--- config.mk ---
export PLATFORM = ihp-sg13g2
export DESIGN_NAME = uart_tx_fifo
export DESIGN_NICKNAME = d
export VERILOG_FILES = /design/src/rtl/uart_tx_fifo.sv
export SDC_FILE = /design/constraint.sdc
export NUM_CORES = 1
export LEC_CHECK = 0
export BUFFER_PORTS_ARGS = -buffer_cell sg13g2_buf_2
export CELL_PAD_IN_SITES_DETAIL_PLACEMENT = 1
export CELL_PAD_IN_SITES_GLOBAL_PLACEMENT = 2
export CORE_ASPECT_RATIO = 0.7
export CORE_UTILIZATION = 40
export DETAILED_ROUTE_END_ITERATION = 12
export GPL_TIMING_DRIVEN = 0
export PLACE_DENSITY_LB_ADDON = 0.1
export SLEW_MARGIN = 20
export SYNTH_ARGS = -nofsm -noshare
export SYNTH_HDL_FRONTEND = slang
export SYNTH_SLANG_ARGS = --single-unit
export TNS_END_PERCENT = 50
--- constraint.sdc ---
create_clock -name clk -period 1.62 [get_ports clk]
set_clock_uncertainty 0.05 [all_clocks]
set_input_delay 0.081 -clock clk [delete_from_list [all_inputs] [get_ports clk]]
set_output_delay 0.081 -clock clk [all_outputs]
set_load 0.05 [all_outputs]
--- src/rtl/uart_tx_fifo.sv ---
// uart_tx_fifo: byte FIFO feeding an 8N1-style UART transmitter.
// Latency: a write into an empty FIFO with the transmitter idle starts the
// start bit on the following edge. Frames are sent back-to-back while data
// is queued.
// Backpressure: writes while full are dropped, and the sticky overflow flag
// records the loss.
// Ports:
//   clk, reset       - sole clock (rising edge) and synchronous active-high reset
//   wr_en, wr_data   - write strobe and payload to queue
//   full, empty      - FIFO status
//   level            - number of stored entries
//   overflow         - sticky flag: a write was dropped
//   txd              - registered serial line, idle high
//   busy             - transmitter not idle
//   frame_done       - one-cycle pulse on the edge that ends the last stop bit
module uart_tx_fifo #(
    parameter int CLKS_PER_BIT = 217,
    parameter int DATA_BITS    = 8,
    parameter int PARITY       = 0,
    parameter int STOP_BITS    = 1,
    parameter int GAP_BITS     = 0,
    parameter int FIFO_DEPTH   = 16
) (
    input  logic                          clk,
    input  logic                          reset,
    input  logic                          wr_en,
    input  logic [DATA_BITS-1:0]          wr_data,
    output logic                          full,
    output logic                          empty,
    output logic [$clog2(FIFO_DEPTH):0]   level,
    output logic                          overflow,
    output logic                          txd,
    output logic                          busy,
    output logic                          frame_done
);

    localparam int AW = $clog2(FIFO_DEPTH);
    localparam int LW = AW + 1;
    localparam int CW = $clog2(CLKS_PER_BIT);

    localparam logic [CW-1:0] CNT_RELOAD = CW'(CLKS_PER_BIT - 1);
    localparam logic [3:0]    LAST_DATA  = 4'(DATA_BITS - 1);
    localparam logic [3:0]    LAST_STOP  = 4'(STOP_BITS - 1);
    localparam logic [3:0]    LAST_GAP   = 4'(GAP_BITS - 1);

    localparam logic [2:0] S_IDLE   = 3'd0;
    localparam logic [2:0] S_START  = 3'd1;
    localparam logic [2:0] S_DATA   = 3'd2;
    localparam logic [2:0] S_PARITY = 3'd3;
    localparam logic [2:0] S_STOP   = 3'd4;
    localparam logic [2:0] S_GAP    = 3'd5;

    // FIFO storage and bookkeeping
    logic [DATA_BITS-1:0] r_mem [FIFO_DEPTH];
    logic [AW-1:0]        r_wr_ptr;
    logic [AW-1:0]        r_rd_ptr;
    logic [LW-1:0]        r_level;
    logic                 r_overflow;

    // Transmitter state
    logic [2:0]           r_state;
    logic [CW-1:0]        r_cnt;
    logic [3:0]           r_idx;
    logic [DATA_BITS-1:0] r_shift;
    logic                 r_par;
    logic                 r_txd;
    logic                 r_frame_done;

    logic                 w_full;
    logic                 w_empty;
    logic                 w_push;
    logic                 w_pop;
    logic                 w_bit_end;
    logic                 w_stop_end;
    logic                 w_frame_end;
    logic [DATA_BITS-1:0] w_head;

    assign w_full    = (r_level == LW'(FIFO_DEPTH));
    assign w_empty   = (r_level == '0);
    assign w_push    = wr_en && !w_full;
    assign w_head    = r_mem[r_rd_ptr];
    assign w_bit_end = (r_cnt == '0);

    // Last stop bit ends the frame proper; the frame is only finished for
    // the line once any trailing gap bits have also elapsed.
    assign w_stop_end  = (r_state == S_STOP) && w_bit_end && (r_idx == LAST_STOP);
    assign w_frame_end = (w_stop_end && (GAP_BITS == 0)) ||
                         ((r_state == S_GAP) && w_bit_end && (r_idx == LAST_GAP));

    // A new frame starts either from idle or straight off the end of the
    // previous frame, so no idle cycle appears between queued bytes.
    assign w_pop = !w_empty && ((r_state == S_IDLE) || w_frame_end);

    always_ff @(posedge clk) begin
        if (!reset && w_push) begin
            r_mem[r_wr_ptr] <= wr_data;
        end
    end

    always_ff @(posedge clk) begin
        if (reset) begin
            r_wr_ptr   <= '0;
            r_rd_ptr   <= '0;
            r_level    <= '0;
            r_overflow <= 1'b0;
        end else begin
            if (w_push) begin
                r_wr_ptr <= r_wr_ptr + AW'(1);
            end
            if (w_pop) begin
                r_rd_ptr <= r_rd_ptr + AW'(1);
            end
            case ({w_push, w_pop})
                2'b10:   r_level <= r_level + LW'(1);
                2'b01:   r_level <= r_level - LW'(1);
                default: r_level <= r_level;
            endcase
            if (wr_en && w_full) begin
                r_overflow <= 1'b1;
            end
        end
    end

    always_ff @(posedge clk) begin
        if (reset) begin
            r_state      <= S_IDLE;
            r_cnt        <= '0;
            r_idx        <= '0;
            r_shift      <= '0;
            r_par        <= 1'b0;
            r_txd        <= 1'b1;
            r_frame_done <= 1'b0;
        end else begin
            r_frame_done <= w_stop_end;
            if (w_pop) begin
                // Parity is computed once from the whole byte at load time.
                r_shift <= w_head;
                r_par   <= (^w_head) ^ (PARITY == 1);
                r_txd   <= 1'b0;
                r_state <= S_START;
                r_cnt   <= CNT_RELOAD;
                r_idx   <= '0;
            end else if (r_state == S_IDLE) begin
                r_txd <= 1'b1;
            end else if (!w_bit_end) begin
                r_cnt <= r_cnt - CW'(1);
            end else begin
                r_cnt <= CNT_RELOAD;
                case (r_state)
                    S_START: begin
                        r_state <= S_DATA;
                        r_txd   <= r_shift[0];
                        r_shift <= r_shift >> 1;
                        r_idx   <= '0;
                    end
                    S_DATA: begin
                        if (r_idx == LAST_DATA) begin
                            r_idx <= '0;
                            if (PARITY != 0) begin
                                r_state <= S_PARITY;
                                r_txd   <= r_par;
                            end else begin
                                r_state <= S_STOP;
                                r_txd   <= 1'b1;
                            end
                        end else begin
                            r_txd   <= r_shift[0];
                            r_shift <= r_shift >> 1;
                            r_idx   <= r_idx + 4'd1;
                        end
                    end
                    S_PARITY: begin
                        r_state <= S_STOP;
                        r_txd   <= 1'b1;
                        r_idx   <= '0;
                    end
                    S_STOP: begin
                        r_txd <= 1'b1;
                        if (r_idx == LAST_STOP) begin
                            r_idx   <= '0;
                            r_state <= (GAP_BITS != 0) ? S_GAP : S_IDLE;
                        end else begin
                            r_idx <= r_idx + 4'd1;
                        end
                    end
                    S_GAP: begin
                        r_txd <= 1'b1;
                        if (r_idx == LAST_GAP) begin
                            r_idx   <= '0;
                            r_state <= S_IDLE;
                        end else begin
                            r_idx <= r_idx + 4'd1;
                        end
                    end
                    default: begin
                        r_state <= S_IDLE;
                        r_txd   <= 1'b1;
                    end
                endcase
            end
        end
    end

    assign full       = w_full;
    assign empty      = w_empty;
    assign level      = r_level;
    assign overflow   = r_overflow;
    assign txd        = r_txd;
    assign busy       = (r_state != S_IDLE);
    assign frame_done = r_frame_done;

endmodule

==> qor.csv, run 1 <==
metric,value,unit
clock_latency,0.38,ns
grt_antenna_before_repair,0,
yosys.area.top_type,dfrbpq_1,
grt.overflow.total,0,
die-area,0.0528,mm^2
synth.area.top_cells,"dfrbpq_1 (55%), mux2_1 (19%), mux4_1 (8.3%)",
taps,0,
fin_area,0.0190,mm^2
antennaDiodeCount,0,
p_per_area,734,mW/mm^2
required,1.82,ns
clk_pin_slew,0.03,ns
grt_max_degree,17,
post-route-util,51.6,%
comb_power_share,20.9,%
violations,max-fanout violations,
fin_cells,939,
drv_fanout,1,
htree_levels,5,
tightest_slew,0.377,ns
path_max_fanout,8,
rows,42,
grt_pass1_vias,6133,
cp-end-kind,register,
fmax,647,MHz
drc,0,
critPathLaunchType,register,
path_class,register to register,
fin_nets,941,
track_usage,7.72,%
ys.flop_type,dfrbpq_1,
dieWidth,267,um
layout_worst_path_cycle_share,95.3,%
wl_per_cell,32.4,um
cts_root_buf,buf_8,
status,"finished, violations left",
yosysUniqueCellTypes,37,
p_seq_share,47.7,%
r2r_cells,10,
numCtsBuffers,49,
hp-class,input port to register,
cts_buffer_depth,3,
internal-power,10.9,mW
synth.most_common_cell,dfrbpq_1,
grt_pass1_wl,45600,um
hold_viol,0,
max-slew-margin-rel,84.9,%
yosys-top-cells-count,"dfrbpq_1 (171), mux2_1 (155), buf_1 (40)",
ys_seq_elements,171,
yosysTopAreaCellShare,55.5,%
dp_cells,848,
syn_avg_cell_area,23.7,um^2
whs_path_depth,3,
cts_tree,built,
viasPerCell,5.71,
dpl-instance-area,0.0166,mm^2
fp.dieH,198,um
vias,5363,
cts.sinks,171,
core_area,0.0368,mm^2
max-cap-violations,0,
hpwlAfterDp,22500,um
ir_drop,6.31,mV
synth.cell_area,0.0151,mm^2
fin_crit,1.54,ns
placement.io_buffers,12,
switchingPower,3.07,mW
ant_nets,0,
drive_gt1_share,15.7,%
setup_viol,0,
slew_viol_final,0,
crit_arrival,1.74,ns
ys_warn_count,1,
clkPwrFrac,31.4,%
synth_seq_area_share,55.5,%
cellLeakagePower,1180,nW
place.gp.congestion,0.438,
dr.first_iter.drc_count,206,
start_util,41.0,%
area_delta_synth_final,25.8,%
routed_wirelength,30400,um
synthesis.instances,638,
io_pins,22,
swShare,22.0,%
drt_pass1_iterations,4,
[cell families after synthesis]
family          share of synthesized area, %
compound gates                          4.17
xor+xnor                                1.54
simple gates                            7.76
buf+inv                                 4.03
flops                                   55.5
mux                                     27.0
other cells                           0.0481
[flip-flops by register name, indices dropped and copies added, names as in the netlist, named ones only]
signal	count
r_shift	8
overflow	1
r_mem	128
r_cnt	8
txd	1
r_idx	4
r_rd_ptr	4
level	5
r_state	3
r_wr_ptr	4
frame_done	1
[cell type report]
cell class	count	area, um^2
Multi-Input combinational cell	394	6170
Clock inverter	11	59.9
Clock buffer	49	1500
Tie cell	171	1240
Sequential cell	171	8390
Inverter	10	56.2
Buffer	58	700
Timing Repair Buffer	75	865
Fill cell	2211	17800
[cells in the final DEF, fill, tap and decap left out, drive strengths merged, types with 12 or more instances in the layout]
cell type | Yosys | final
mux2 | 155 | 155
nand2 | 15 | 15
and2 | 12 | 12
tiehi | 1 | 171
nor2 | 37 | 37
mux4 | 33 | 33
o21ai | 22 | 22
buf | 62 | 172
a21oi | 40 | 40
dfrbpq | 171 | 171
inv | 10 | 21
[layer usage]
| layer | up-vias | track usage [%] | part of all wire (%) | wire length (um) |
|---|---|---|---|---|
| Metal1 | 2883 | - | - | - |
| Metal2 | 2461 | 17.3 | 50 | 15200 |
| Metal3 | 19 | 13.9 | 49 | 15000 |
| Metal4 | 0 | 0 | 0.38 | 115 |
| Metal5 | - | 0 | 0 | 0 |
[metrics by stage]
stage	total power, mW	worst slack, ns	TNS (ns)	hold slack [ns]
finish	13.9	0.0756	0	0.0320
global route	14.5	-0.00917	-0.0475	0.0650
CTS	13.8	0.000179	0	0.0364
detailed placement	9.23	-0.649	-23.18	0.228
global placement	9.08	-0.173	-8.11	0.225
floorplan	8.50	0.00468	0	0.151
[critical path, cell delays in order (launching register included)]
cell and delay [ns]:
dfrbpq_2 0.18, buf_8 0.07, buf_4 0.09, nor4_2 0.20
buf_2 0.14, buf_2 0.09, a221oi_1 0.08, a21o_1 0.14
or2_1 0.15, mux2_1 0.14, nor2b_1 0.09
[power by group through the flow]
stage          combinational [mW]  clock [mW]  sequential [mW]
2_1_floorplan                1.82           0             6.69
3_3_place_gp                 2.42           0             6.66
3_5_place_dp                 2.56           0             6.68
4_1_cts                      2.75        4.41             6.65
5_1_grt                      3.19        4.62             6.69
6_report                     2.91        4.37             6.65
[worst paths after layout]
path,startpoint,endpoint,slack [ns]
min reg2reg,overflow,overflow,0.23
max reg2reg,r_idx[0],r_state[1],0.08
max,r_idx[0],r_state[1],0.08
min,reset,r_shift[7],0.03
[repair_timing]
item / CTS / global route
hold buffers: 10 / 0
resized for setup: 52 / 42
pin swaps: 5 / 19
endpoints found under the hold margin: 51 / 0
setup endpoints to repair: 152 / 153
setup buffers: 15 / 10
Note: power is estimated with default switching activity, not from simulation.
==> run 2, diff against run 1 <==
--- a/config.mk
+++ b/config.mk
@@ -5,7 +5,7 @@
 export SDC_FILE = /design/constraint.sdc
 export NUM_CORES = 1
 export LEC_CHECK = 0
-export BUFFER_PORTS_ARGS = -buffer_cell sg13g2_buf_2
+export BUFFER_PORTS_ARGS = -buffer_cell sg13g2_buf_4
 export CELL_PAD_IN_SITES_DETAIL_PLACEMENT = 1
 export CELL_PAD_IN_SITES_GLOBAL_PLACEMENT = 2
 export CORE_ASPECT_RATIO = 0.7
==> run 2 against run 1 <==
The flow still finishes with violations (max-fanout violations). Worst hold slack improved by 0.21 ns. Cell count rose by 1.5%. Die area did not move. Total power rose by 2.2%. Worst setup slack got worse by 0.060 ns. Via count rose by 2.4%. Critical endpoint is now level[2]. Clock-buffer cell count did not move.
==> qor.csv, run 2 (synthesized netlist as in run 1, its figures left out) <==
metric,value,unit,change
slew_viol_final,0,,unchanged
crit_path_end,level[2],,was r_state[1]
clock_latency,0.37,ns,was 0.38 ns
p_per_area,739,mW/mm^2,was 734 mW/mm^2
cts_buffer_depth,3,,unchanged
crit_start,r_cnt[7],,was r_idx[0]
ant_nets,0,,unchanged
status,"finished, violations left",,unchanged
required,1.82,ns,about the same
layout_worst_path_cycle_share,99.0,%,was 95.3%
hpwlAfterDp,21800,um,was 22500 um
max_flop_register,r_mem,,unchanged
antennaDiodeCount,0,,unchanged
p_seq_share,46.7,%,was 47.7%
ir_drop,8.39,mV,was 6.31 mV
path_class,register to register,,unchanged
hold_viol,0,,unchanged
crit_arrival,1.80,ns,was 1.74 ns
dr.first_iter.drc_count,170,,was 206
grt_pass1_wl,45700,um,was 45600 um
vias,5490,,was 5363
cts_tree,built,,unchanged
cellLeakagePower,1160,nW,was 1180 nW
ff_latch_area,0.00839,mm^2,about the same
r2r-start,r_cnt[7],,was r_idx[0]
core_area,0.0368,mm^2,unchanged
wl_metal3,15000,um,about the same
fin_tns_setup,0,ns,unchanged
grt.overflow.total,0,,unchanged
largest_register_ffs,128,,unchanged
final_cell_mix,"tiehi (171), dfrbpq_1 (163), mux2_1 (155), buf_1 (66), buf_8 (58)",,"was tiehi (171), dfrbpq_1 (164), mux2_1 (155), buf_1 (56), buf_8 (53)"
dpl-instance-area,0.0167,mm^2,was 0.0166 mm^2
reg.largest.list,"r_mem x128, r_cnt x8, r_shift x8",,unchanged
grt_antenna_before_repair,0,,unchanged
htree_levels,5,,unchanged
place.gp.congestion,0.439,,was 0.438
violations,max-fanout violations,,unchanged
fin_crit,1.60,ns,was 1.54 ns
viasPerCell,5.76,,was 5.71
grt_max_degree,17,,unchanged
rows,42,,unchanged
hp-class,input port to register,,unchanged
fmax,623,MHz,was 647 MHz
fin_area,0.0193,mm^2,was 0.0190 mm^2
comb_power_share,22.6,%,was 20.9%
max-slew-margin-rel,84.7,%,was 84.9%
io_pins,22,,unchanged
clk_pin_slew,0.03,ns,about the same
route.metal4.wl,95,um,was 115 um
drc,0,,unchanged
taps,0,,unchanged
fillers,2210,,was 2211
start_util,41.0,%,unchanged
r2r_cells,9,,was 10
grt_pass1_vias,6167,,was 6133
cp-end-kind,register,,unchanged
clkPwrFrac,30.7,%,was 31.4%
placement.io_buffers,12,,unchanged
critPathLaunchType,register,,unchanged
internal-power,11.1,mW,was 10.9 mW
area_delta_synth_final,27.7,%,was 25.8%
multi_input_area,0.00620,mm^2,was 0.00617 mm^2
wl_per_cell,32.0,um,was 32.4 um
wl_metal2,15400,um,was 15200 um
die-area,0.0528,mm^2,unchanged
final_common_cell,tiehi,,unchanged
swShare,22.3,%,was 22.0%
drv_fanout,1,,unchanged
finalPower,14.2,mW,was 13.9 mW
numCtsBuffers,49,,unchanged
rrSetupSlack,0.02,ns,was 0.08 ns
cts.sinks,171,,unchanged
fp.dieH,198,um,unchanged
drive_gt1_share,16.5,%,was 15.7%
routed_wirelength,30500,um,was 30400 um
switchingPower,3.18,mW,was 3.07 mW
cts_root_buf,buf_8,,unchanged
max-cap-violations,0,,unchanged
rsz0062_at_grt,yes,,
fin_nets,955,,was 941
dieWidth,267,um,unchanged
tightest_slew,0.383,ns,was 0.377 ns
drt_pass1_iterations,4,,unchanged
r2r-end,level[2],,was r_state[1]
path_max_fanout,4,,was 8
track_usage,7.66,%,was 7.72%
setup_viol,0,,unchanged
-- run 2: cell count changes in the layout (fill, tap and decap cells not counted), sizes merged --
cell / change
buf: +14
-- run 2: worst max-delay path, cell delays in order, from the launching register on --
cell      delay [ns]
dfrbpq_2        0.20
nor4_2          0.20
a21oi_2         0.16
buf_2           0.12
nor4_2          0.18
buf_4           0.17
buf_8           0.08
mux2_1          0.16
xnor2_1         0.09
nor2_1          0.06
-- run 2: layout make-up --
class / count / share of cell area, %
clock inverter: 11 / 0.311
tie: 171 / 6.44
multi-input combinational: 394 / 32.2
sequential: 171 / 43.5
timing repair buffer: 90 / 5.96
clock buffer: 49 / 7.81
buffer: 57 / 3.49
inverter: 10 / 0.282
-- run 2: how the worst min path moves through the flow --
stage          startpoint  slack, ns  endpoint  cells past startpoint
2_1_floorplan       wr_en       0.15  overflow                      2
5_1_grt             wr_en       0.22  overflow                      4
3_5_place_dp     overflow       0.24  overflow                      2
4_1_cts             wr_en       0.23  overflow                      4
3_3_place_gp     overflow       0.23  overflow                      2
6_report            wr_en       0.24  overflow                      4
-- run 2: through the flow --
stage               util, %  instances  worst slack (ns)  hold slack [ns]
finish                 52.4        953            0.0160            0.241
global route           52.4        953           -0.0827            0.218
CTS                    51.0        934           0.00277            0.233
detailed placement     45.4        848            -0.675            0.241
global placement       44.8        820            -0.270            0.226
floorplan                 -        808           0.00468            0.151
-- run 2: routing by layer --
metal | vias up | GRT usage (%) | share of wire [%]
Metal4 | 0 | 0 | 0.31
Metal5 | - | 0 | 0
Metal3 | 33 | 13.9 | 49
Metal2 | 2551 | 17.0 | 50
Metal1 | 2906 | - | -
-- run 2: power by group through the flow --
stage | sequential (mW) | clock [mW] | combinational [mW]
finish | 6.65 | 4.37 | 3.22
global route | 6.69 | 4.62 | 3.51
detailed placement | 6.68 | 0 | 2.58
global placement | 6.66 | 0 | 2.48
CTS | 6.64 | 4.42 | 2.81
floorplan | 6.69 | 0 | 1.82
-- run 2: repair_timing --
action	in CTS	in global routing
endpoints found under the setup margin	146	156
setup buffers	19	21
gates resized for setup	50	55
hold buffers	10	0
pin swaps	6	20
endpoints found under the hold margin	51	0
==> run 3, diff against run 2 <==
==> constraint.sdc (replaced) <==
create_clock -name clk -period 1.62 [get_ports clk]
set_clock_uncertainty 0.05 [all_clocks]
set_input_delay 0 -clock clk [delete_from_list [all_inputs] [get_ports clk]]
set_output_delay 0 -clock clk [all_outputs]
set_load 0.05 [all_outputs]
==> run 3 against run 2 <==
The run still ends with max-fanout violations unresolved. Fmax up 0.75%. Sequential share of layout area about the same. Worst setup slack better by 0.012 ns. Clock-buffer cell count unchanged. Total power up 0.23%. Clock power about the same. Critical endpoint unchanged. Sequential power about the same. Flip-flop and latch count unchanged. Wire length down 0.12%. Utilization about the same. Worst hold slack worse by 0.081 ns.
==> qor.csv, run 3 (synthesized netlist as in run 1, its figures left out) <==
metric,value,unit,change
antennaDiodeCount,0,,unchanged
fillers,2207,,was 2210
switchingPower,3.18,mW,about the same
clkPwrFrac,30.6,%,was 30.7%
io_pins,22,,unchanged
crit_arrival,1.79,ns,was 1.80 ns
dieWidth,267,um,unchanged
cellLeakagePower,1160,nW,about the same
setup_viol,0,,unchanged
vias,5497,,was 5490
rsz0062_at_grt,yes,,unchanged
status,"finished, violations left",,unchanged
cts_buffer_depth,3,,unchanged
hpwlAfterDp,21800,um,unchanged
drt_pass1_iterations,4,,unchanged
fin_hold_ws,0.160,ns,was 0.241 ns
area_delta_synth_final,27.8,%,was 27.7%
comb_power_share,22.8,%,was 22.6%
viasPerCell,5.76,,about the same
track_usage,7.66,%,unchanged
max-cap-violations,0,,unchanged
drv_fanout,1,,unchanged
p_seq_share,46.6,%,was 46.7%
grt_max_degree,17,,unchanged
finalPower,14.3,mW,was 14.2 mW
required,1.82,ns,about the same
fin_nets,956,,was 955
fin_crit,1.59,ns,was 1.60 ns
layout_worst_path_cycle_share,98.3,%,was 99.0%
tightest_slew,0.385,ns,was 0.383 ns
core_area,0.0368,mm^2,unchanged
htree_levels,5,,unchanged
cp-end-kind,register,,unchanged
drc,0,,unchanged
final_cell_mix,"tiehi (171), dfrbpq_1 (163), mux2_1 (155), buf_1 (66), buf_8 (59)",,"was tiehi (171), dfrbpq_1 (163), mux2_1 (155), buf_1 (66), buf_8 (58)"
wl_per_cell,31.9,um,was 32.0 um
start_util,41.0,%,unchanged
ant_nets,0,,unchanged
cts_root_buf,buf_8,,unchanged
drive_gt1_share,16.6,%,was 16.5%
path_class,register to register,,unchanged
reg.largest.list,"r_mem x128, r_cnt x8, r_shift x8",,unchanged
place.gp.congestion,0.439,,unchanged
critPathLaunchType,register,,unchanged
taps,0,,unchanged
largest_register_ffs,128,,unchanged
clk_pin_slew,0.03,ns,about the same
grt.overflow.total,0,,unchanged
max-slew-margin-rel,84.7,%,about the same
rows,42,,unchanged
fmax,628,MHz,was 623 MHz
placement.io_buffers,12,,unchanged
swShare,22.2,%,was 22.3%
violations,max-fanout violations,,unchanged
internal-power,11.1,mW,about the same
cts_tree,built,,unchanged
hp-class,input port to register,,unchanged
ir_drop,8.35,mV,was 8.39 mV
cts.sinks,171,,unchanged
final_common_cell,tiehi,,unchanged
routed_wirelength,30500,um,about the same
fp.dieH,198,um,unchanged
grt_pass1_wl,45700,um,unchanged
grt_antenna_before_repair,0,,unchanged
p_per_area,740,mW/mm^2,was 739 mW/mm^2
clock_latency,0.37,ns,about the same
dr.first_iter.drc_count,177,,was 170
slew_viol_final,0,,unchanged
grt_pass1_vias,6167,,unchanged
max_flop_register,r_mem,,unchanged
hold_viol,0,,unchanged
numCtsBuffers,49,,unchanged
path_max_fanout,4,,unchanged
die-area,0.0528,mm^2,unchanged
post-route-util,52.4,%,about the same
r2r_cells,9,,unchanged
whs_path_depth,4,,unchanged
fin_tns_setup,0,ns,unchanged
run 3: cell types whose count changed in the layout (fill, tap and decap cells not counted):
cell | previous run | this run
buf_4 | 25 | 24
buf_2 | 20 | 21
buf_8 | 58 | 59
run 3: path summary, 6_finish.rpt:
path,startpoint,to,slack [ns]
max,r_cnt[7],level[2],0.03
min,wr_en,overflow,0.16
max reg2reg,r_cnt[7],level[2],0.03
min reg2reg,overflow,overflow,0.24
run 3: cell type report:
class	count	area, um^2	area share [%]
tie cells	171	1240	6.43
plain buffers	57	673	3.49
repair buffers	91	1170	6.05
clock buffers	49	1500	7.80
multi-input cells	394	6200	32.1
clock inverters	11	59.9	0.310
inverters	10	54.4	0.282
flip-flops and latches	171	8390	43.5
run 3: repair_timing:
| action | CTS | global route |
|---|---|---|
| endpoints found under the hold margin | 74 | 0 |
| setup buffers | 19 | 22 |
| gates resized for setup | 50 | 55 |
| pin swaps | 6 | 20 |
| endpoints found under the setup margin | 146 | 156 |
| hold buffers | 10 | 0 |
run 3: through the flow:
step	cell area [um^2]	setup WS, ns	cells
after global routing	19300	-0.0827	954
after floorplan	16300	0.00468	808
after detailed placement	16700	-0.675	848
final	19300	0.0280	954
after global placement	16500	-0.270	820
after CTS	18800	0.00277	934
run 3: power groups by stage:
| stage | clock network (mW) | logic, mW | registers, mW |
|---|---|---|---|
| after global routing | 4.62 | 3.54 | 6.69 |
| after global placement | 0 | 2.48 | 6.66 |
| after detailed placement | 0 | 2.58 | 6.68 |
| after floorplan | 0 | 1.82 | 6.69 |
| final | 4.37 | 3.25 | 6.65 |
| after CTS | 4.42 | 2.81 | 6.64 |
run 3: routing by layer:
layer	wire length, um	vias to the layer above	track usage [%]	part of all wire [%]
Metal5	0	-	0	0
Metal4	103	0	0	0.34
Metal3	15000	31	13.9	49
Metal2	15400	2558	17.0	50
Metal1	-	2908	-	-
run 3: worst max-delay path: stages, from the launching register on:
cell	delay [ns]
dfrbpq_2	0.20
nor4_2	0.20
a21oi_2	0.16
buf_2	0.12
nor4_2	0.18
buf_4	0.17
buf_8	0.08
mux2_1	0.16
xnor2_1	0.09
nor2_1	0.06
